This design was run with modified .lib files in place of the original ASAP7 PDK's. Gate delays, capacitances and power were changed (see the excerpt below), so these are not the results of the original ASAP7. The PDK's .lef, .gds and wire RC files are unchanged.

## src/rtl/fpga_picobello_pkg.sv

```systemverilog
// Shared AXI4 host-port payload types, default limits and isolation state enum
// for the FPGA-to-picobello host isolation gate.
package fpga_picobello_pkg;

    localparam int unsigned AxiAddrWidth = 32;
    localparam int unsigned AxiDataWidth = 32;
    localparam int unsigned AxiStrbWidth = AxiDataWidth / 8;
    localparam int unsigned AxiIdWidth   = 4;

    localparam int unsigned FpgaMaxWrTxns = 8;
    localparam int unsigned FpgaMaxRdTxns = 8;

    typedef struct packed {
        logic [AxiIdWidth-1:0]   id;
        logic [AxiAddrWidth-1:0] addr;
        logic [7:0]              len;
        logic [2:0]              size;
        logic [1:0]              burst;
    } axi_host_ax_t;

    typedef struct packed {
        logic [AxiDataWidth-1:0] data;
        logic [AxiStrbWidth-1:0] strb;
        logic                    last;
    } axi_host_w_t;

    typedef struct packed {
        logic [AxiIdWidth-1:0] id;
        logic [1:0]            resp;
    } axi_host_b_t;

    typedef struct packed {
        logic [AxiIdWidth-1:0]   id;
        logic [AxiDataWidth-1:0] data;
        logic [1:0]              resp;
        logic                    last;
    } axi_host_r_t;

    typedef struct packed {
        axi_host_ax_t aw;
        logic         aw_valid;
        axi_host_w_t  w;
        logic         w_valid;
        logic         b_ready;
        axi_host_ax_t ar;
        logic         ar_valid;
        logic         r_ready;
    } axi_host_req_t;

    typedef struct packed {
        logic        aw_ready;
        logic        w_ready;
        axi_host_b_t b;
        logic        b_valid;
        logic        ar_ready;
        axi_host_r_t r;
        logic        r_valid;
    } axi_host_rsp_t;

    typedef enum logic [1:0] {
        NORMAL   = 2'd0,
        DRAIN    = 2'd1,
        ISOLATED = 2'd2
    } isolate_state_e;

endpackage

```

## src/rtl/fpga_axi_txn_counter.sv

```systemverilog
// Saturating outstanding-transaction counter with a limit-reached flag.
module fpga_axi_txn_counter #(
    parameter int unsigned MaxTxns  = 8,
    parameter int unsigned CntWidth = $clog2(MaxTxns + 1)
) (
    input  logic                clk_i,
    input  logic                rst_i,
    input  logic                inc_i,
    input  logic                dec_i,
    output logic [CntWidth-1:0] count_o,
    output logic                full_c
);

    logic [CntWidth-1:0] count_q;

    // Simultaneous inc/dec cancel; both ends saturate.
    always_ff @(posedge clk_i) begin
        if (rst_i) begin
            count_q <= '0;
        end else if (inc_i && !dec_i && (count_q != CntWidth'(MaxTxns))) begin
            count_q <= count_q + CntWidth'(1);
        end else if (dec_i && !inc_i && (count_q != '0)) begin
            count_q <= count_q - CntWidth'(1);
        end
    end

    // A response with nothing outstanding is a downstream protocol error.
    always_ff @(posedge clk_i) begin
        if (!rst_i && dec_i && !inc_i) begin
            assert (count_q != '0)
            else $error("fpga_axi_txn_counter: response with no outstanding transaction");
        end
    end

    assign count_o = count_q;
    assign full_c  = (count_q == CntWidth'(MaxTxns));

endmodule

```

## src/rtl/fpga_axi_host_isolate.sv

```systemverilog
// AXI4 isolation gate between the FPGA host port and the picobello SoC: limits
// outstanding AW/AR, and on request drains in-flight traffic then reports isolation.
module fpga_axi_host_isolate
    import fpga_picobello_pkg::*;
#(
    parameter int unsigned MaxWrTxns     = FpgaMaxWrTxns,
    parameter int unsigned MaxRdTxns     = FpgaMaxRdTxns,
    parameter int unsigned TimeoutCycles = 1024,
    parameter type         axi_req_t     = axi_host_req_t,
    parameter type         axi_rsp_t     = axi_host_rsp_t
) (
    input  logic                               clk_i,
    input  logic                               rst_i,
    input  logic                               isolate_i,
    output logic                               isolated_o,
    output logic                               timeout_o,
    output logic [$clog2(MaxWrTxns + 1)-1:0]   wr_outstanding_o,
    output logic [$clog2(MaxRdTxns + 1)-1:0]   rd_outstanding_o,
    input  axi_req_t                           slv_req_i,
    output axi_rsp_t                           slv_rsp_o,
    output axi_req_t                           mst_req_o,
    input  axi_rsp_t                           mst_rsp_i
);

    localparam int unsigned WrCntWidth = $clog2(MaxWrTxns + 1);
    localparam int unsigned RdCntWidth = $clog2(MaxRdTxns + 1);
    localparam int unsigned TmrWidth   = $clog2(TimeoutCycles + 1);

    isolate_state_e      state_q, state_d;
    logic                aw_held_q, ar_held_q;
    logic [TmrWidth-1:0] timer_q, timer_d;
    logic                timeout_q, timeout_d;
    logic                isolated_q;

    logic                  wr_full, rd_full;
    logic [WrCntWidth-1:0] wr_count;
    logic [RdCntWidth-1:0] rd_count;
    logic                  aw_open, ar_open;
    logic                  mst_aw_valid, mst_ar_valid;
    logic                  aw_hs, ar_hs, b_hs, r_last_hs;
    logic                  drained;

    // A held request keeps its gate open so a presented valid is never withdrawn.
    assign aw_open = aw_held_q || ((state_q == NORMAL) && !wr_full);
    assign ar_open = ar_held_q || ((state_q == NORMAL) && !rd_full);

    assign mst_aw_valid = slv_req_i.aw_valid && aw_open;
    assign mst_ar_valid = slv_req_i.ar_valid && ar_open;

    assign aw_hs     = mst_aw_valid && mst_rsp_i.aw_ready;
    assign ar_hs     = mst_ar_valid && mst_rsp_i.ar_ready;
    assign b_hs      = mst_rsp_i.b_valid && slv_req_i.b_ready;
    assign r_last_hs = mst_rsp_i.r_valid && slv_req_i.r_ready && mst_rsp_i.r.last;

    always_comb begin
        mst_req_o          = slv_req_i;
        mst_req_o.aw_valid = mst_aw_valid;
        mst_req_o.ar_valid = mst_ar_valid;
        slv_rsp_o          = mst_rsp_i;
        slv_rsp_o.aw_ready = mst_rsp_i.aw_ready && aw_open;
        slv_rsp_o.ar_ready = mst_rsp_i.ar_ready && ar_open;
    end

    fpga_axi_txn_counter #(
        .MaxTxns  (MaxWrTxns),
        .CntWidth (WrCntWidth)
    ) i_wr_counter (
        .clk_i   (clk_i),
        .rst_i   (rst_i),
        .inc_i   (aw_hs),
        .dec_i   (b_hs),
        .count_o (wr_count),
        .full_c  (wr_full)
    );

    fpga_axi_txn_counter #(
        .MaxTxns  (MaxRdTxns),
        .CntWidth (RdCntWidth)
    ) i_rd_counter (
        .clk_i   (clk_i),
        .rst_i   (rst_i),
        .inc_i   (ar_hs),
        .dec_i   (r_last_hs),
        .count_o (rd_count),
        .full_c  (rd_full)
    );

    assign drained = (wr_count == '0) && (rd_count == '0) && !aw_held_q && !ar_held_q;

    // Next state plus drain timer; the timer only runs while staying in DRAIN.
    always_comb begin
        state_d   = state_q;
        timer_d   = '0;
        timeout_d = 1'b0;
        case (state_q)
            NORMAL: begin
                if (isolate_i) state_d = DRAIN;
            end
            DRAIN: begin
                if (!isolate_i) begin
                    state_d = NORMAL;
                end else if (drained) begin
                    state_d = ISOLATED;
                end else begin
                    timer_d   = (timer_q == TmrWidth'(TimeoutCycles)) ? timer_q
                                                                      : timer_q + TmrWidth'(1);
                    timeout_d = timeout_q || (timer_d == TmrWidth'(TimeoutCycles));
                end
            end
            ISOLATED: begin
                if (!isolate_i) state_d = NORMAL;
            end
            default: state_d = NORMAL;
        endcase
    end

    always_ff @(posedge clk_i) begin
        if (rst_i) begin
            state_q    <= NORMAL;
            timer_q    <= '0;
            timeout_q  <= 1'b0;
            isolated_q <= 1'b0;
            aw_held_q  <= 1'b0;
            ar_held_q  <= 1'b0;
        end else begin
            state_q    <= state_d;
            timer_q    <= timer_d;
            timeout_q  <= timeout_d;
            isolated_q <= (state_d == ISOLATED);
            if (aw_hs) aw_held_q <= 1'b0;
            else if (mst_aw_valid) aw_held_q <= 1'b1;
            if (ar_hs) ar_held_q <= 1'b0;
            else if (mst_ar_valid) ar_held_q <= 1'b1;
        end
    end

    assign isolated_o       = isolated_q;
    assign timeout_o        = timeout_q;
    assign wr_outstanding_o = wr_count;
    assign rd_outstanding_o = rd_count;

endmodule

```

## config.mk

```make
export PLATFORM = asap7
export DESIGN_NAME = fpga_axi_host_isolate
export DESIGN_NICKNAME = d
export VERILOG_FILES = /design/src/rtl/fpga_picobello_pkg.sv /design/src/rtl/fpga_axi_txn_counter.sv /design/src/rtl/fpga_axi_host_isolate.sv
export SDC_FILE = /design/constraint.sdc
export NUM_CORES = 1
export LEC_CHECK = 0
export ABC_AREA = 1
export BC_NLDM_LIB_FILES = /design/modified/asap7sc7p5t_AO_RVT_FF_nldm_211120.lib /design/modified/asap7sc7p5t_INVBUF_RVT_FF_nldm_220122.lib /design/modified/asap7sc7p5t_OA_RVT_FF_nldm_211120.lib /design/modified/asap7sc7p5t_SIMPLE_RVT_FF_nldm_211120.lib /design/modified/asap7sc7p5t_SEQ_RVT_FF_nldm_220123.lib
export BUFFER_PORTS_ARGS = -buffer_cell BUFx4_ASAP7_75t_R
export CORE_AREA = 1.5 1.5 12 12.2
export CORNER = BC
export CTS_CLUSTER_DIAMETER = 20
export DETAILED_ROUTE_END_ITERATION = 10
export DIE_AREA = 0 0 13.5 13.7
export MAX_ROUTING_LAYER = M5
export PLACE_DENSITY = 0.83
export SLEW_MARGIN = 5
export SYNTH_ARGS = -nofsm -noshare
export SYNTH_HDL_FRONTEND = slang
export SYNTH_SLANG_ARGS = --single-unit
export TNS_END_PERCENT = 1
```

## constraint.sdc

```tcl
# times in ps, capacitances in fF
create_clock -name clk_i -period 330 [get_ports clk_i]
set_input_delay 33 -clock clk_i [delete_from_list [all_inputs] [get_ports clk_i]]
set_output_delay 33 -clock clk_i [all_outputs]
set_load 1 [all_outputs]
```

## asap7_excerpts/config.mk

```make
# Some lines of asap7/config.mk
# The design's config.mk overrides what is set with ?=.
export DONT_USE_CELLS          = *x1p*_ASAP7* *xp*_ASAP7*
export DONT_USE_CELLS          += SDF* ICG*
export MIN_ROUTING_LAYER       ?= M2
export MIN_CLK_ROUTING_LAYER   ?= M4
export MAX_ROUTING_LAYER       ?= M7
```

## asap7_excerpts/tech.lef

```lef
# Some lines of asap7/lef/asap7_tech_1x_201209.lef
LAYER M2
  TYPE ROUTING ;
  DIRECTION HORIZONTAL ;
  WIDTH 0.018 ;
  PITCH 0.045 0.036 ;
END M2
LAYER M3
  TYPE ROUTING ;
  DIRECTION VERTICAL ;
  PITCH 0.036 ;
  WIDTH 0.018 ;
END M3
LAYER M4
  TYPE ROUTING ;
  DIRECTION HORIZONTAL ;
  PITCH 0.048 ;
  WIDTH 0.024 ;
END M4
LAYER M5
  TYPE ROUTING ;
  DIRECTION VERTICAL ;
  PITCH 0.048 ;
  WIDTH 0.024 ;
END M5
LAYER M6
  TYPE ROUTING ;
  DIRECTION HORIZONTAL ;
  PITCH 0.064 ;
  WIDTH 0.032 ;
END M6
LAYER M7
  TYPE ROUTING ;
  DIRECTION VERTICAL ;
  PITCH 0.064 ;
  WIDTH 0.032 ;
  TYPE ROUTING ;
  DIRECTION VERTICAL ;
END M7
# Some lines of asap7/lef/asap7sc7p5t_28_R_1x_220121a.lef
SITE asap7sc7p5t
  CLASS CORE ;
  SIZE 0.054 BY 0.270 ;
END asap7sc7p5t
```

## asap7_excerpts/setRC.tcl

```tcl
# Some lines of asap7/setRC.tcl
# kohm/um and fF/um, for estimates until the routed wires are extracted.
set_layer_rc -layer M2 -resistance 4.62311E-02 -capacitance 1.84542E-01
set_layer_rc -layer M3 -resistance 3.63251E-02 -capacitance 1.53955E-01
set_layer_rc -layer M4 -resistance 2.03083E-02 -capacitance 1.89434E-01
set_layer_rc -layer M5 -resistance 1.93005E-02 -capacitance 1.71593E-01
set_layer_rc -layer M6 -resistance 1.18619E-02 -capacitance 1.76146E-01
set_layer_rc -layer M7 -resistance 1.25311E-02 -capacitance 1.47030E-01
set_wire_rc -signal -resistance 3.23151E-02 -capacitance 1.73323E-01
set_wire_rc -clock -resistance 5.13971E-02 -capacitance 1.44549E-01
```

## asap7_excerpts/modified/cells.lib

```liberty
/* modified .lib: these are not the original PDK's values */
/* Excerpt of the modified library that the flow read. Cells: for some kinds of gate, the type with
   the most total area after synthesis (run 1). Some cells of the worst setup path after layout (run
   1) are included. Delay tables are given for some arcs of that path, cut to the rows and columns
   near its slews and loads. Further tables are examples, with their first few index points only.
   Units and nominal conditions, the same in each file, are given once. Other cells, attributes and
   tables are omitted. */
/* /design/modified/asap7sc7p5t_AO_RVT_FF_nldm_211120.lib (modified) */
library (asap7sc7p5t_AO_RVT_FF_nldm_211120) {
  delay_model : table_lookup;
  capacitive_load_unit (1,ff);
  leakage_power_unit : "1pW";
  time_unit : "1ps";
  voltage_unit : "1V";
  input_threshold_pct_fall : 50;
  input_threshold_pct_rise : 50;
  nom_voltage : 0.77;
  output_threshold_pct_fall : 50;
  output_threshold_pct_rise : 50;
  slew_lower_threshold_pct_fall : 10;
  slew_lower_threshold_pct_rise : 10;
  slew_upper_threshold_pct_fall : 90;
  slew_upper_threshold_pct_rise : 90;
  lu_table_template (delay_template_7x7_x1) {
    variable_1 : input_net_transition;
    variable_2 : total_output_net_capacitance;
  }
  cell (AOI211x1_ASAP7_75t_R) {
    area : 0.17496;
    leakage_power () {
      value : 51.8778;
    }
    pin (Y) {
      direction : output;
      function : "(!A1 * !B * !C) + (!A2 * !B * !C)";
      timing () {
        related_pin : "A1";
        timing_sense : negative_unate;
        timing_type : combinational;
        cell_rise (delay_template_7x7_x1) {
          index_1 ("5, 10, 20");
          index_2 ("0.72, 1.44, 2.88");
          values ( \
            "10.0117, 12.8774, 18.5528", \
            "11.1045, 13.9833, 19.6679", \
            "12.7171, 15.8064, 21.58" \
          );
        }
      }
    }
    pin (A1) {
      direction : input;
      capacitance : 1.0165;
    }
    pin (A2) {
      direction : input;
      capacitance : 1.10667;
    }
    pin (B) {
      direction : input;
      capacitance : 1.08233;
    }
    pin (C) {
      direction : input;
      capacitance : 1.17624;
    }
  }
}
/* /design/modified/asap7sc7p5t_INVBUF_RVT_FF_nldm_220122.lib (modified) */
library (asap7sc7p5t_INVBUF_RVT_FF_nldm_211120) {
  lu_table_template (delay_template_7x7_x1) {
    variable_1 : input_net_transition;
    variable_2 : total_output_net_capacitance;
  }
  power_lut_template (power_template_7x7_x1) {
    variable_1 : input_transition_time;
    variable_2 : total_output_net_capacitance;
  }
  cell (BUFx2_ASAP7_75t_R) {
    area : 0.0729;
    leakage_power () {
      value : 115.682;
    }
    pin (Y) {
      direction : output;
      function : "A";
      internal_power () {
        related_pin : "A";
        rise_power (power_template_7x7_x1) {
          index_1 ("5, 10");
          index_2 ("1.44, 2.88, 5.76");
          values ( \
            "0.290646, 0.30391, 0.317988", \
            "0.281946, 0.293496, 0.306897" \
          );
        }
      }
    }
    pin (A) {
      direction : input;
      capacitance : 0.571272;
    }
  }
  cell (BUFx4_ASAP7_75t_R) {
    area : 0.10206;
    pin (Y) {
      direction : output;
      function : "A";
      timing () {
        related_pin : "A";
        timing_sense : positive_unate;
        timing_type : combinational;
        cell_fall (delay_template_7x7_x1) {
          index_1 ("10, 20");
          index_2 ("2.88, 5.76");
          values ( \
            "20.862, 23.5263", \
            "24.4001, 27.0489" \
          );
        }
      }
    }
    pin (A) {
      direction : input;
      capacitance : 0.576146;
    }
  }
  cell (INVx1_ASAP7_75t_R) {
    area : 0.04374;
    leakage_power () {
      value : 59.6876;
    }
    pin (Y) {
      direction : output;
      function : "!A";
      timing () {
        related_pin : "A";
        timing_sense : negative_unate;
        timing_type : combinational;
        cell_rise (delay_template_7x7_x1) {
          index_1 ("5, 10, 20");
          index_2 ("0.72, 1.44, 2.88");
          values ( \
            "6.38359, 8.81087, 13.5639", \
            "8.20021, 10.8778, 15.6094", \
            "10.7711, 14.3277, 19.9321" \
          );
        }
      }
    }
    pin (A) {
      direction : input;
      capacitance : 0.546973;
    }
  }
}
/* /design/modified/asap7sc7p5t_OA_RVT_FF_nldm_211120.lib (modified) */
library (asap7sc7p5t_OA_RVT_FF_nldm_211120) {
  lu_table_template (delay_template_7x7_x1) {
    variable_1 : input_net_transition;
    variable_2 : total_output_net_capacitance;
  }
  cell (OA21x2_ASAP7_75t_R) {
    area : 0.10206;
    leakage_power () {
      value : 179.957;
    }
    pin (Y) {
      direction : output;
      function : "(A1 * B) + (A2 * B)";
      timing () {
        related_pin : "A1";
        timing_sense : positive_unate;
        timing_type : combinational;
        cell_rise (delay_template_7x7_x1) {
          index_1 ("5, 10, 20");
          index_2 ("1.44, 2.88");
          values ( \
            "17.6737, 20.5333", \
            "19.3252, 22.1854", \
            "22.4914, 25.3222" \
          );
        }
      }
    }
    pin (A1) {
      direction : input;
      capacitance : 0.748212;
    }
    pin (A2) {
      direction : input;
      capacitance : 0.784673;
    }
    pin (B) {
      direction : input;
      capacitance : 0.769948;
    }
  }
}
/* /design/modified/asap7sc7p5t_SIMPLE_RVT_FF_nldm_211120.lib (modified) */
library (asap7sc7p5t_SIMPLE_RVT_FF_nldm_250407) {
  lu_table_template (delay_template_7x7) {
    variable_1 : input_net_transition;
    variable_2 : total_output_net_capacitance;
  }
  power_lut_template (power_template_7x7) {
    variable_1 : input_transition_time;
    variable_2 : total_output_net_capacitance;
  }
  cell (AND2x2_ASAP7_75t_R) {
    area : 0.08748;
    cell_leakage_power : 101.442;
    leakage_power () {
      value : 101.442;
    }
    pin (Y) {
      direction : output;
      function : "(A * B)";
      timing () {
        related_pin : "A";
        timing_sense : positive_unate;
        timing_type : combinational;
        cell_rise (delay_template_7x7) {
          index_1 ("5, 10, 20");
          index_2 ("1.44, 2.88, 5.76");
          values ( \
            "10.8483, 12.7058, 15.9101", \
            "11.5723, 13.4281, 16.6282", \
            "12.8646, 14.7302, 17.9397" \
          );
        }
      }
    }
    pin (A) {
      direction : input;
      capacitance : 0.593803;
    }
    pin (B) {
      direction : input;
      capacitance : 0.605862;
    }
  }
  cell (FAx1_ASAP7_75t_R) {
    area : 0.20412;
    cell_leakage_power : 139.613;
    leakage_power () {
      value : 139.613;
    }
    pin (CON) {
      direction : output;
      function : "(!A * !B) + (!A * !CI) + (!B * !CI)";
      timing () {
        related_pin : "A";
        timing_sense : negative_unate;
        timing_type : combinational;
        cell_rise (delay_template_7x7) {
          index_1 ("5, 10");
          index_2 ("0.72, 1.44, 2.88");
          values ( \
            "9.97273, 12.6565, 17.9649", \
            "10.9343, 13.627, 18.9512" \
          );
        }
      }
    }
    pin (SN) {
      direction : output;
      function : "(A * B * !CI) + (A * !B * CI) + (!A * B * CI) + (!A * !B * !CI)";
    }
    pin (A) {
      direction : input;
      capacitance : 2.22718;
    }
    pin (B) {
      direction : input;
      capacitance : 2.44376;
    }
    pin (CI) {
      direction : input;
      capacitance : 1.79991;
    }
  }
  cell (NAND2x1_ASAP7_75t_R) {
    area : 0.08748;
    cell_leakage_power : 80.3251;
    leakage_power () {
      value : 80.3251;
    }
    pin (Y) {
      direction : output;
      function : "(!A) + (!B)";
    }
    pin (A) {
      direction : input;
      capacitance : 0.927923;
    }
    pin (B) {
      direction : input;
      capacitance : 0.929273;
    }
  }
  cell (NAND2x2_ASAP7_75t_R) {
    area : 0.1458;
    pin (Y) {
      direction : output;
      function : "(!A) + (!B)";
      timing () {
        related_pin : "B";
        timing_sense : negative_unate;
        timing_type : combinational;
        cell_rise (delay_template_7x7) {
          index_1 ("40, 80");
          index_2 ("2.88, 5.76, 11.52");
          values ( \
            "14.7086, 19.7355, 27.6099", \
            "19.9505, 26.551, 36.8988" \
          );
        }
      }
    }
    pin (A) {
      direction : input;
      capacitance : 1.80522;
    }
    pin (B) {
      direction : input;
      capacitance : 1.91071;
    }
  }
  cell (NOR2x1_ASAP7_75t_R) {
    area : 0.08748;
    pin (Y) {
      direction : output;
      function : "(!A * !B)";
      timing () {
        related_pin : "A";
        timing_sense : negative_unate;
        timing_type : combinational;
        cell_fall (delay_template_7x7) {
          index_1 ("20, 40, 80");
          index_2 ("0.72, 1.44");
          values ( \
            "7.861, 9.52854", \
            "10.119, 12.3134", \
            "13.1852, 16.0044" \
          );
        }
      }
      timing () {
        related_pin : "B";
        timing_sense : negative_unate;
        timing_type : combinational;
        cell_rise (delay_template_7x7) {
          index_1 ("5, 10");
          index_2 ("0.72, 1.44, 2.88");
          values ( \
            "4.36032, 5.79283, 8.55567", \
            "5.36605, 6.88397, 9.66936" \
          );
        }
        cell_fall (delay_template_7x7) {
          index_1 ("10, 20, 40");
          index_2 ("1.44, 2.88, 5.76");
          values ( \
            "6.62279, 9.18282, 14.1473", \
            "8.34135, 11.3955, 16.4332", \
            "10.5973, 14.6054, 20.8445" \
          );
        }
      }
    }
    pin (A) {
      direction : input;
      capacitance : 0.882446;
    }
    pin (B) {
      direction : input;
      capacitance : 0.894394;
    }
  }
  cell (NOR3x1_ASAP7_75t_R) {
    area : 0.16038;
    cell_leakage_power : 45.5775;
    leakage_power () {
      value : 45.5775;
    }
    pin (Y) {
      direction : output;
      function : "(!A * !B * !C)";
      internal_power () {
        related_pin : "C";
        rise_power (power_template_7x7) {
          index_1 ("5, 10, 20");
          index_2 ("0.72, 1.44, 2.88");
          values ( \
            "1.52603, 1.5309, 1.53319", \
            "1.51444, 1.52033, 1.52645", \
            "1.50556, 1.50988, 1.51469" \
          );
        }
      }
    }
    pin (A) {
      direction : input;
      capacitance : 1.16254;
    }
    pin (B) {
      direction : input;
      capacitance : 1.13116;
    }
    pin (C) {
      direction : input;
      capacitance : 1.09933;
    }
  }
  cell (OR4x2_ASAP7_75t_R) {
    area : 0.11664;
    cell_leakage_power : 98.3335;
    leakage_power () {
      value : 98.3335;
    }
    pin (Y) {
      direction : output;
      function : "(A) + (B) + (C) + (D)";
      timing () {
        related_pin : "A";
        timing_sense : positive_unate;
        timing_type : combinational;
        cell_rise (delay_template_7x7) {
          index_1 ("5, 10");
          index_2 ("1.44, 2.88");
          values ( \
            "12.9139, 15.3917", \
            "14.6463, 17.1234" \
          );
        }
      }
    }
    pin (A) {
      direction : input;
      capacitance : 0.70294;
    }
    pin (B) {
      direction : input;
      capacitance : 0.656948;
    }
    pin (C) {
      direction : input;
      capacitance : 0.654501;
    }
    pin (D) {
      direction : input;
      capacitance : 0.673795;
    }
  }
  cell (XOR2x2_ASAP7_75t_R) {
    area : 0.16038;
    cell_leakage_power : 219.231;
    leakage_power () {
      value : 219.231;
    }
    pin (Y) {
      direction : output;
      function : "(A * !B) + (!A * B)";
      timing () {
        related_pin : "A";
        timing_sense : non_unate;
        timing_type : combinational;
        cell_rise (delay_template_7x7) {
          index_1 ("5, 10, 20");
          index_2 ("1.44, 2.88");
          values ( \
            "16.899, 18.7903", \
            "17.9725, 19.8668", \
            "19.8394, 21.7353" \
          );
        }
      }
    }
    pin (A) {
      direction : input;
      capacitance : 0.985868;
    }
    pin (B) {
      direction : input;
      capacitance : 1.07092;
    }
  }
}
/* /design/modified/asap7sc7p5t_SEQ_RVT_FF_nldm_220123.lib (modified) */
library (asap7sc7p5t_SEQ_RVT_FF_nldm_220123) {
  lu_table_template (delay_template_7x7) {
    variable_1 : input_net_transition;
    variable_2 : total_output_net_capacitance;
  }
  power_lut_template (passive_power_template_7x1) {
    variable_1 : input_transition_time;
  }
  cell (DFFHQNx1_ASAP7_75t_R) {
    area : 0.2916;
    leakage_power () {
      value : 256.187;
    }
    pin (QN) {
      direction : output;
      function : "IQN";
      timing () {
        related_pin : "CLK";
        timing_sense : non_unate;
        timing_type : rising_edge;
        cell_fall (delay_template_7x7) {
          index_1 ("20, 40, 80");
          index_2 ("5.76, 11.52, 23.04");
          values ( \
            "51.3868, 65.2924, 90.9023", \
            "55.0713, 68.9671, 94.5894", \
            "59.9392, 73.8198, 99.4605" \
          );
        }
      }
    }
    pin (CLK) {
      direction : input;
      capacitance : 0.54289;
      internal_power () {
        when : "(!D * !QN)";
        fall_power (passive_power_template_7x1) {
          index_1 ("5, 10, 20");
          values ( \
            "1.08031, 1.07159, 1.06383" \
          );
        }
      }
    }
    pin (D) {
      direction : input;
      capacitance : 0.646204;
    }
    ff (IQN,IQNN) {
      clocked_on : "CLK";
      next_state : "!D";
    }
  }
}
```

Results with the modified .lib:
# Word-level counts from Yosys, hierarchy flattened
# Index checks and enable logic that the tools add are counted.
[classes]
shift = 0
order_cmp = 0
multipliers = 0
n_addsub = 5
n_reduce_logical = 43
n_eq_ne = 9
n_bitwise = 2
muxes = 10
div_mod_pow = 0
[op_table]
columns = ["operator", "n"]
rows = [
  ["$eq 11x11->1 const B", 2],
  ["$logic_and 1x1->1", 22],
  ["$mux 4", 4],
  ["$add 11x1->11 const B", 1],
  ["$mux 11", 1],
  ["$add 4x1->4 const B", 2],
  ["$eq 4x4->1 const B", 2],
  ["$logic_not 1->1", 8],
  ["$logic_not 4->1", 2],
  ["$mux 2", 4],
  ["$ne 4x4->1 const B", 2],
  ["$reduce_bool 4->1", 2],
  ["$sub 4x1->4 const B", 2],
  ["$pmux 2 s3", 1],
  ["$eq 2x2->1 const B", 2],
  ["$reduce_bool 2->1", 2],
  ["$reduce_or 2->1", 2],
  ["$reduce_or 4->1", 1],
  ["$logic_or 1x1->1", 3],
  ["$eq 2x1->1 const B", 1],
  ["$logic_not 2->1", 1],
  ["$not 1->1", 2],
]
[totals]
ramBits = 0
ff_bits = 25
latchBits = 0
memories = 0
romBits = 0
output_inout_bits = 200

# Longest topological paths before layout
# Gate-level depths: netlist (run 1).
[depth]
word_depth = 11
mapped_depth = 13
mapped_depth_nobuf = 13

# Cells and area by module
# From an unflattened synthesis (run 1), not the netlist that was laid out.
[hier_totals]
cells_unflattened = 398
area_unflattened_um2 = 40.460
[by_module_without_submodules]
columns = ["mod", "instances", "cells_per_inst", "area_each_um2", "seq_area_each_um2"]
rows = [
  ["fpga_axi_host_isolate", 1, 310, 29.495, 4.666],
  ["fpga_axi_txn_counter", 2, 44, 5.482, 1.166],
]

# Worst setup path before layout (run 1)
# No wires, ideal clock.
[synth_path]
path_type = "register -> register"
startpoint = "register state_q[1]"
endpoint = "register i_rd_counter.count_q[2] (netlist: i_rd_counter.count_o[2])"
path_stages_with_launch = 14
arrival_ps = 157.3
t_required_ps = 315.6
path_buffers = 1
synth_period_minus_slack_ps = 171.7
setup_slack_ps = 158.3
setup_ps = 14.4
cell_sequence = "DFFHQNx1 BUFx6f NAND2x2 NOR2x1 NOR2x1 NOR2x2 AND2x4 NAND2x2 FAx1 INVx1 NOR3x1 NOR2x1 NOR2x1 NOR3x1"
[synth_via]
elab_chain_cells = 9
elab_cells_between_ends = 12
cone_classes = "1 x mux; 11 x reduce/logical"
[synth_lines]
columns = ["item", "line_no", "source"]
rows = [
  ["from (decl)", "fpga_axi_host_isolate.sv:29", "isolate_state_e state_q, state_d;"],
  ["from (signal assigned)", "fpga_axi_host_isolate.sv:126", "state_q <= state_d;"],
  ["$logic_not 2->1 *", "fpga_axi_host_isolate.sv:45", "assign ar_open = ar_held_q || ((state_q == NORMAL) && !rd_full);"],
  ["$logic_and 1x1->1 *", "fpga_axi_host_isolate.sv:45", ""],
  ["$logic_or 1x1->1 *", "fpga_axi_host_isolate.sv:45", ""],
  ["$logic_and 1x1->1 *", "fpga_axi_host_isolate.sv:48", "assign mst_ar_valid = slv_req_i.ar_valid && ar_open;"],
  ["$logic_and 1x1->1 *", "fpga_axi_host_isolate.sv:51", "assign ar_hs = mst_ar_valid && mst_rsp_i.ar_ready;"],
  ["$logic_not 1->1", "fpga_axi_txn_counter.sv:22", "end else if (dec_i && !inc_i && (count_q != '0)) begin"],
  ["$logic_and 1x1->1 (2 in a row)", "fpga_axi_txn_counter.sv:22", ""],
  ["$reduce_bool 2->1 (no line)", "--", ""],
  ["to (signal assigned)", "fpga_axi_txn_counter.sv:21", "count_q <= count_q + CntWidth'(1);"],
  ["to (signal assigned)", "fpga_axi_txn_counter.sv:23", "count_q <= count_q - CntWidth'(1);"],
  ["to (decl)", "fpga_axi_txn_counter.sv:14", "logic [CntWidth-1:0] count_q;"],
]
# Every way passes the cells marked *; elsewhere a longest branch is shown, timed or not.
# A chain may end at the register's enable or synchronous reset.

# The excerpt's cells in the synthesized netlist (run 1)
[synth_cell_usage]
columns = ["lib_cell", "n", "area_um2"]
rows = [
  ["BUFx2", 189, 13.778],
  ["DFFHQNx1", 24, 6.998],
  ["NOR3x1", 21, 3.368],
  ["NOR2x1", 37, 3.237],
  ["NAND2x1", 16, 1.400],
  ["INVx1", 26, 1.137],
  ["AND2x2", 7, 0.612],
  ["NAND2x2", 4, 0.583],
  ["XOR2x2", 3, 0.481],
  ["FAx1", 2, 0.408],
  ["OA21x2", 3, 0.306],
  ["AOI211x1", 1, 0.175],
  ["OR4x2", 1, 0.117],
  ["types not in the excerpt (14)", 35, 4.461],
  ["total", 369, 37.062],
]

# Slew, load and delay along the final worst setup path (run 1)
# Extracted parasitics: loads include the wires, and delays are computed at the effective capacitance, not at the whole load.
[layout_launch]
path_type = "register -> output"
launch_clock_arrival_ps = 38.1
[layout_path_arcs]
columns = ["lib_cell", "pins", "edges", "input_wire_delay_ps", "input_transition_ps", "output_load_fF", "cell_delay_ps"]
rows = [
  ["DFFHQNx1", "CLK->QN", "rise->fall", 0.0, 33.6, 9.29, 62.1],
  ["NAND2x2", "B->Y", "fall->rise", 0.8, 54.3, 4.81, 20.2],
  ["NOR2x1", "A->Y", "rise->fall", 0.4, 24.6, 1.06, 9.2],
  ["NOR2x1", "B->Y", "fall->rise", 0.1, 9.7, 2.87, 9.5],
  ["NOR2x1", "B->Y", "rise->fall", 0.2, 15.5, 2.62, 9.8],
  ["BUFx4", "A->Y", "fall->fall", 0.2, 13.0, 1.41, 20.5],
]
[layout_path_end]
arrival_ps = 171.2
t_required_ps = 297.0
setup_slack_ps = 125.8

Results with the modified .lib:
==> out/metrics.cfg, run 1 <==
[final_layout]
drive_above_1_share = 0.3239
synthToLayoutAreaGrowth_pct = -22.34
fin_util = 0.2609
stdcell_area_um2 = 28.78
multiInputGateArea_um2 = 14.73
regArea_um2 = 6.998
fill_cells = 477
nNetsFinal = 409
diodes = 0

[flow_run]
cap_violations = 0

[worst_setup_path]
cp.arrival_ps = 171
end_kind = output pin
required_ps = 297
cp_max_fo = 9
start_kind = flop
criticalPathCategory = reg2out

[sta]
final.min_clock_period_ps = 204.2
worst_slack_ps = 125.8
worstMarginPinSlew_ps = 61.46
slew_violations = 0
rsz0062_at_grt = false
whs_ps = 9.911
fin_worst_skew_ps = 3.655
final_hold_viol_count = 0
max_slew_margin = 0.8079
setup_tns_ps = 0
max_freq_ghz = 4.897
final-setup-viol-count = 0
finalCritPeriodShare = 0.6188

[logic_synthesis]
avgSynthCellArea_um2 = 0.1004
synth_comb_area_leader = buffers and inverters
yosys_warnings = 1
synth-xor-area-share = 0.01770
synth_seq_area_share = 0.1888
synth_compound_area_frac = 0.02478
synth_nets = 564
synth_cell_types = 27
synthAdderAreaFrac = 0.01101
synth-seq-cells = 24
syn_area_um2 = 37.06
synthSimpleGateAreaFrac = 0.3438
synthCells = 369

[placed_design]
pre_cts_ws_ps = 139.3
dpl.hpwl_um = 477.9
dpl-instance-area_um2 = 28.47
place_congestion = 0.5676
port_buffers = 30

[clock_network]
cts_buffers = 3
clock_path_buffers = 2
clock-sinks = 24
hold_buffers = 0
cts_resized = 0
cts_root_buf = BUFx2
clk_pin_slew_ps = 34
cts_setup_buffers = 0
h-tree-depth = 1
cts_tree = built
worstSkewPairLatency_ps = 39

[run_status]
status = finished clean

[floorplan]
pin_count = 393
rows = 39
dieWidth_um = 13.50
die_h_um = 13.70
start_util = 0.3360
die-area_um2 = 185.0
core_area_um2 = 110.3

[route]
drcViolationCount = 0
firstDrtPassIters = 2
postRouteAntennaNets = 0
postRouteWirelength_um = 584
vias_per_cell = 6.323
drtIter0Drc = 19
wl_per_cell_um = 2.007
via_count = 1840

[grt]
grt_pass1_vias = 1827
grt_overflow_total = 0
grtUsageTotal = 0.04736
grt_max_degree = 15
grt_pass1_wl_um = 874

[power]
peakVddDrop_mv = 2.916
power_density_nw_per_um2 = 14460
p_leak_nw = 21.38

[hold_path]
hp-class = in2reg

## metal layers
layer / global-route usage / vias to the layer above / routed length, um
M1: - / 628 / -
M2: 0.06014 / 766 / 160
M3: 0.05363 / 99 / 198
M4: 0.04743 / 347 / 130
M5: 0.02470 / 0 / 95
M6: - / 0 / 0
M7: - / - / 0
## placed cells by master, fill, tap and decap left out, types with 4 or more instances in the layout
cell type / instances
NOR2x1: 37
DFFHQNx1: 24
NOR2x2: 9
NAND2x1: 16
INVx1: 26
AND3x1: 6
NAND2x2: 4
AND5x1: 5
NOR3x1: 21
BUFx4: 30
AND2x2: 7
## flip-flops by register name (all words and copies together), names as in the netlist
name / count
aw_held_q: 1
state_q: 2
ar_held_q: 1
i_rd_counter.count_o: 4
i_wr_counter.count_o: 4
timeout_o: 1
timer_q: 11
## critical path: stages (launching register included)
cell	delay [ps]
DFFHQNx1	62
NAND2x2	20
NOR2x1	9
NOR2x1	10
NOR2x1	10
BUFx4	21
## path summary, 6_finish.rpt
path                            slack [ps]                       to  depth (start not counted)                    start
worst max-delay path                   126             mst_req_o[1]                          5               state_q[1]
worst max register to register         139  i_rd_counter.count_o[2]                         12               state_q[1]
worst min-delay path                    10  i_rd_counter.count_o[0]                          2                    rst_i
worst min register to register          38  i_rd_counter.count_o[2]                          2  i_rd_counter.count_o[2]
## layout make-up
class	instances	area share
sequential	24	0.2432
inverter	29	0.04914
tap	78	0.07903
clock inverter	1	0.003040
clock buffer	3	0.007599
multi-input combinational	126	0.5117
timing repair buffer	30	0.1064
## Yosys cell counts
cell / count / area, um2
DFFHQNx1: 24 / 6.998
OA21x2: 3 / 0.3062
NAND2x1: 16 / 1.400
AND2x2: 7 / 0.6124
OR4x2: 1 / 0.1166
INVx1: 26 / 1.137
OA211x2: 2 / 0.2333
INVx5: 2 / 0.2041
AND2x4: 1 / 0.1458
AOI211x1: 1 / 0.1750
AO21x1: 1 / 0.08748
BUFx2: 189 / 13.78
XOR2x1: 1 / 0.1750
NOR2x1: 37 / 3.237
NOR3x1: 21 / 3.368
NAND3x1: 3 / 0.4811
XOR2x2: 3 / 0.4811
FAx1: 2 / 0.4082
AND5x1: 5 / 0.5832
OR2x2: 1 / 0.08748
AOI21x1: 1 / 0.1166
AND3x1: 6 / 0.5249
NAND2x2: 4 / 0.5832
INVx3: 1 / 0.07290
BUFx6f: 1 / 0.1458
NAND3x2: 1 / 0.2916
NOR2x2: 9 / 1.312
## metrics by stage
stage	cells	total power [W]
2_1_floorplan	369	0.0003954
3_3_place_gp	287	0.0003664
3_5_place_dp	287	0.0003679
4_1_cts	291	0.0004193
5_1_grt	291	0.0004294
6_report	291	0.0004163
## cell families after synthesis
kind of cell / after synthesis
compound gates: 8
xor+xnor: 4
buf+inv: 219
fa+ha+maj: 2
simple gates: 112
flops: 24
## report_power, final
group          internal (W)  switching (W)
logic             0.0000854      0.0000784
registers          0.000184      0.0000124
clock network     0.0000184      0.0000376
total              0.000288       0.000128
No activity file was read; power rests on OpenSTA's default activity.
==> run 2, diff against run 1 <==
--- a/config.mk
+++ b/config.mk
@@ -5,16 +5,16 @@
 export SDC_FILE = /design/constraint.sdc
 export NUM_CORES = 1
 export LEC_CHECK = 0
-export ABC_AREA = 1
+export ABC_AREA = 0
 export BC_NLDM_LIB_FILES = /design/modified/asap7sc7p5t_AO_RVT_FF_nldm_211120.lib /design/modified/asap7sc7p5t_INVBUF_RVT_FF_nldm_220122.lib /design/modified/asap7sc7p5t_OA_RVT_FF_nldm_211120.lib /design/modified/asap7sc7p5t_SIMPLE_RVT_FF_nldm_211120.lib /design/modified/asap7sc7p5t_SEQ_RVT_FF_nldm_220123.lib
 export BUFFER_PORTS_ARGS = -buffer_cell BUFx4_ASAP7_75t_R
-export CORE_AREA = 1.5 1.5 12 12.2
+export CORE_AREA = 1.5 1.5 12.1 12.3
 export CORNER = BC
 export CTS_CLUSTER_DIAMETER = 20
 export DETAILED_ROUTE_END_ITERATION = 10
-export DIE_AREA = 0 0 13.5 13.7
+export DIE_AREA = 0 0 13.6 13.8
 export MAX_ROUTING_LAYER = M5
-export PLACE_DENSITY = 0.83
+export PLACE_DENSITY = 0.79
 export SLEW_MARGIN = 5
 export SYNTH_ARGS = -nofsm -noshare
 export SYNTH_HDL_FRONTEND = slang
==> constraint.sdc (replaced) <==
# times in ps, capacitances in fF
create_clock -name clk_i -period 200 [get_ports clk_i]
set_input_delay 20 -clock clk_i [delete_from_list [all_inputs] [get_ports clk_i]]
set_output_delay 20 -clock clk_i [all_outputs]
set_load 1 [all_outputs]
Results with the modified .lib:
==> out/metrics.cfg, run 2 <==
[run_status]
status = finished clean

[floorplan]
pin_count = 393
die_h_um = 13.80
dieWidth_um = 13.60
rows = 39
start_util = 0.3066
core_area_um2 = 111.5
die-area_um2 = 187.7

[logic_synthesis]
synth_nets = 549
synthTopCellsByArea = BUFx2 41%, DFFHQNx1 20%, AND3x1 5.1%
yosys.area.top_type = BUFx2
yosysMostFrequentCell = BUFx2
postSynth.asyncResetShare = 0
syn_area_um2 = 34.18
synth_cell_types = 30
synth_flop_cell = DFFHQNx1
synth-seq-cells = 24
synthCells = 354
synth.top_cells.by_count = 194 x BUFx2, 24 x DFFHQNx1, 20 x AND3x1
synth_seq_area_share = 0.2048
yosys_warnings = 1
avgSynthCellArea_um2 = 0.09654
synth_top_area_frac = 0.4138

[sta]
finalCritPeriodShare = 0.9927
max_freq_ghz = 5.037
fin_worst_skew_ps = 4.174
rsz0062_at_grt = true
final_hold_viol_count = 0
final.min_clock_period_ps = 198.5
final-setup-viol-count = 0
worst_slack_ps = 1.469
slew_violations = 0
max_slew_margin = 0.8509
worstMarginPinSlew_ps = 47.71

[clock_network]
worstSkewPairLatency_ps = 39
clock-sinks = 24
clk_pin_slew_ps = 34
cts_buffers = 3
cts_tree = built
h-tree-depth = 1
cts_root_buf = BUFx2
clock_path_buffers = 2

[final_layout]
nNetsFinal = 415
drive_above_1_share = 0.4201
final_common_cell = BUFx4
fill_cells = 487
final_cell_mix = 29 x BUFx4, 24 x DFFHQNx1, 23 x BUFx3
largest_reg_flops = 11
top_register = timer_q
diodes = 0
regArea_um2 = 6.998
synthToLayoutAreaGrowth_pct = -18.47
multiInputGateArea_um2 = 12.16
stdcell_area_um2 = 27.86

[route]
firstDrtPassIters = 4
wl_per_cell_um = 2.259
drtIter0Drc = 17
postRouteAntennaNets = 0
drcViolationCount = 0
postRouteWirelength_um = 671
via_count = 1978
vias_per_cell = 6.660

[grt]
grtUsageTotal = 0.05210
grt_pass1_vias = 1894
grt_overflow_total = 0
grt_pass1_wl_um = 951
grt_max_degree = 15

[worst_setup_path]
end_kind = output pin
r2r_start = state_q[0]
crit_start = state_q[0]
required_ps = 180
cp_max_fo = 3
start_kind = flop
criticalPathCategory = reg2out
cp.arrival_ps = 179

[placed_design]
place_congestion = 0.5404
port_buffers = 30
dpl.hpwl_um = 548.1
dpl-instance-area_um2 = 27.22
pre_cts_ws_ps = 7.864

[hold_path]
hp-start = mst_rsp_i[49]
hp-class = in2reg

[power]
p_leak_nw = 25.02
power_density_nw_per_um2 = 21090
peakVddDrop_mv = 4.296

[flow_run]
cap_violations = 0

[run 2: cell count changes after synthesis, moves of 4 or more]
cell / change
AO21x1: +8
BUFx2: +5
OR3x1: +9
NAND2x1: -4
OR2x2: +5
NAND2x2: -4
NOR2x2: -9
NOR2x1: -31
NOR3x1: -20
INVx1: -7
OAI21x1: +9
AND3x1: +14
[run 2: what timing repair did]
item                                   CTS  global route
setup buffers                            1             1
pin swaps                                0             1
endpoints found under the hold margin    3             0
hold buffers                             2             0
resized for setup                        0             1
setup endpoints to repair                2             3
[run 2: area by class of cell]
cell class	count	share of cell area
clock buffer	3	0.007849
clock inverter	1	0.003140
inverter	20	0.03192
multi-input combinational	116	0.4364
sequential	24	0.2512
tap	78	0.08163
timing repair buffer	55	0.1879
[run 2: power breakdown]
group	switching (W)	internal (W)	leakage, nW
Clock	0.0000604	0.0000302	0.293
Combinational	0.0000858	0.000116	18.0
Sequential	0.00000646	0.000289	6.68
Total	0.000153	0.000435	25.0
[run 2: logic make-up after synthesis]
group                      count (synthesis)  share of synthesized area
buffers and inverters                    214                     0.4398
xor gates and xnor gates                   3                    0.01408
DFF                                       24                     0.2048
adders and majority gates                  2                    0.01195
and+or+nand+nor                           75                     0.2082
AOI/OAI and AO/OA                         36                     0.1212
[run 2: layer usage]
layer | up-vias | global-route usage | routed length, um
M1 | 677 | - | -
M2 | 827 | 0.06471 | 179
M3 | 139 | 0.05894 | 228
M4 | 335 | 0.05062 | 150
M5 | 0 | 0.03035 | 112
M6 | 0 | - | 0
M7 | - | - | 0
[run 2: critical path, stage by stage, from the launching register on]
cell      delay (ps)
DFFHQNx1          41
BUFx3             17
OA211x2           33
OR2x2             21
AND2x2            10
BUFx4             17
[run 2: final timing paths]
check / endpoint / slack [ps] / depth (start not counted)
max: slv_rsp_o[49] / 1 / 5
min: aw_held_q / 1 / 3
max reg2reg: i_wr_counter.count_o[2] / 6 / 8
min reg2reg: timer_q[4] / 43 / 2
[run 2: per-stage QoR]
stage / hold slack (ps) / std cells / setup TNS (ps) / util / power, W
3_3_place_gp: 36.02 / 289 / 0 / 0.2442 / 0.0005037
6_report: 1.418 / 297 / 0 / 0.2500 / 0.0005877
4_1_cts: 1.452 / 296 / 0 / 0.2491 / 0.0005890
2_1_floorplan: 17.79 / 354 / -38.29 / - / 0.0005486
5_1_grt: 1.443 / 297 / -6.591 / 0.2500 / 0.0006048
3_5_place_dp: 36.24 / 289 / 0 / 0.2442 / 0.0005054
==> run 3, diff against run 2 <==
==> constraint.sdc (replaced) <==
# times in ps, capacitances in fF
create_clock -name clk_i -period 200 [get_ports clk_i]
set_input_delay 30 -clock clk_i [delete_from_list [all_inputs] [get_ports clk_i]]
set_output_delay 30 -clock clk_i [all_outputs]
set_load 1 [all_outputs]
Results with the modified .lib:
==> out/metrics.cfg, run 3 (synthesized netlist as in run 2, its figures left out) <==
[route]
m4_wirelength_um = 151
drcViolationCount = 0
wl_per_cell_um = 2.225
wl_m2_um = 175
via_count = 2026
wl_m3_um = 219
firstDrtPassIters = 2
vias_per_cell = 6.799
postRouteAntennaNets = 0
drtIter0Drc = 23
postRouteWirelength_um = 663

[floorplan]
pin_count = 393
rows = 39
dieWidth_um = 13.60
die_h_um = 13.80
start_util = 0.3066
core_area_um2 = 111.5
die-area_um2 = 187.7

[power]
power.clock.fraction = 0.137
p_int_w = 0.0004376
peakVddDrop_mv = 4.589
power_density_nw_per_um2 = 20730
switchingPower_w = 0.0001470
power.share.switching = 0.2514
finalPower_w = 0.0005845
p_seq_frac = 0.505
comb_power_share = 0.358
p_leak_nw = 25.61

[clock_network]
cts_tree = built
clk_pin_slew_ps = 29
cts_root_buf = BUFx2
h-tree-depth = 1
clock_path_buffers = 2
worstSkewPairLatency_ps = 36
clock-sinks = 24
cts_buffers = 3

[hold_path]
hold_path_depth = 2
hp-start = isolate_i
hp-class = in2reg
holdPathEnd = state_q[1]

[placed_design]
port_buffers = 30
dpl.hpwl_um = 535.2
dp_cells = 288
place_congestion = 0.5200

[final_layout]
final_cell_mix = 27 x BUFx4, 27 x BUFx3, 24 x DFFHQNx1
regArea_um2 = 6.998
nNetsFinal = 417
fill_cells = 490
top_register = timer_q
largest_reg_flops = 11
multiInputGateArea_um2 = 12.28
drive_above_1_share = 0.4364
synthToLayoutAreaGrowth_pct = -17.49
fin_cells = 298
diodes = 0

[worst_setup_path]
r2r_start = state_q[0]
r2r-end = i_rd_counter.count_o[2]
end_kind = output pin
criticalPathCategory = reg2out
start_kind = flop
rr_worst_depth = 9
cp.arrival_ps = 168
required_ps = 170
cp_max_fo = 2
reg2reg_slack_ps = 5

[grt]
grt_pass1_wl_um = 943
grt_pass1_vias = 1940
grt_max_degree = 13
grtUsageTotal = 0.05106
grt_overflow_total = 0

[sta]
final_hold_viol_count = 0
slew_violations = 0
final-setup-viol-count = 0
setup_tns_ps = 0
final.min_clock_period_ps = 198.1
rsz0062_at_grt = true
max_slew_margin = 0.8503
fin_worst_skew_ps = 2.931
worstMarginPinSlew_ps = 47.92
max_freq_ghz = 5.047
finalCritPeriodShare = 0.9907

[run_status]
status = finished clean

[flow_run]
cap_violations = 0

## run 3: cell types whose count changed in the layout (fill, tap and decap cells not counted), sizes merged
cell | before | now
BUF | 58 | 60
INV | 21 | 20
## run 3: repair_timing
| item | CTS | global route |
|---|---|---|
| pin swaps | 3 | 7 |
| hold buffers | 0 | 0 |
| resized for setup | 0 | 8 |
| setup endpoints to repair | 2 | 7 |
| setup buffers | 5 | 2 |
## run 3: routing by layer
metal | vias up | part of all wire | GRT usage
M7 | - | 0 | -
M5 | 0 | 0.17 | 0.03356
M1 | 680 | - | -
M3 | 144 | 0.33 | 0.05625
M2 | 871 | 0.26 | 0.06073
M4 | 331 | 0.23 | 0.05083
M6 | 0 | 0 | -
## run 3: through the flow
stage	hold slack, ps	utilization	area, um2	setup WS [ps]
floorplan	27.79	-	34.22	-14.07
global placement	40.28	0.2435	27.13	8.541
detailed placement	40.60	0.2435	27.13	5.304
CTS	4.713	0.2493	27.79	-3.568
global route	3.328	0.2530	28.20	-3.450
finish	4.884	0.2530	28.20	1.859
## run 3: power groups by stage
stage,combinational [W],clock (W),sequential (W)
6_report,0.000209,0.0000800,0.000295
5_1_grt,0.000218,0.0000848,0.000296
4_1_cts,0.000205,0.0000809,0.000296
3_5_place_dp,0.000197,0,0.000306
3_3_place_gp,0.000196,0,0.000306
2_1_floorplan,0.000238,0,0.000310
## run 3: critical path: stages, from the launching register on
cell and delay [ps]:
DFFHQNx1 40, BUFx3 16, OA211x2 32, OR2x2 21
AND2x2 12, BUFx6f 11
## run 3: layout make-up
class,instances,share of cell area
Multi-Input combinational cell,116,0.4354
Sequential cell,24,0.2482
Timing Repair Buffer,57,0.1960
Tap cell,78,0.08066
Inverter,20,0.03206
Clock buffer,3,0.007756
## run 3: how the worst max path moves through the flow
stage | depth (start not counted) | slack [ps] | to | startpoint
2_1_floorplan | 8 | -14 | i_rd_counter.count_o[2] | i_rd_counter.count_o[2]
3_3_place_gp | 9 | 9 | i_wr_counter.count_o[2] | slv_req_i[90]
3_5_place_dp | 9 | 5 | i_wr_counter.count_o[2] | slv_req_i[90]
4_1_cts | 6 | -4 | slv_rsp_o[40] | state_q[1]
5_1_grt | 9 | -3 | i_rd_counter.count_o[2] | state_q[0]
6_report | 5 | 2 | mst_req_o[90] | state_q[0]
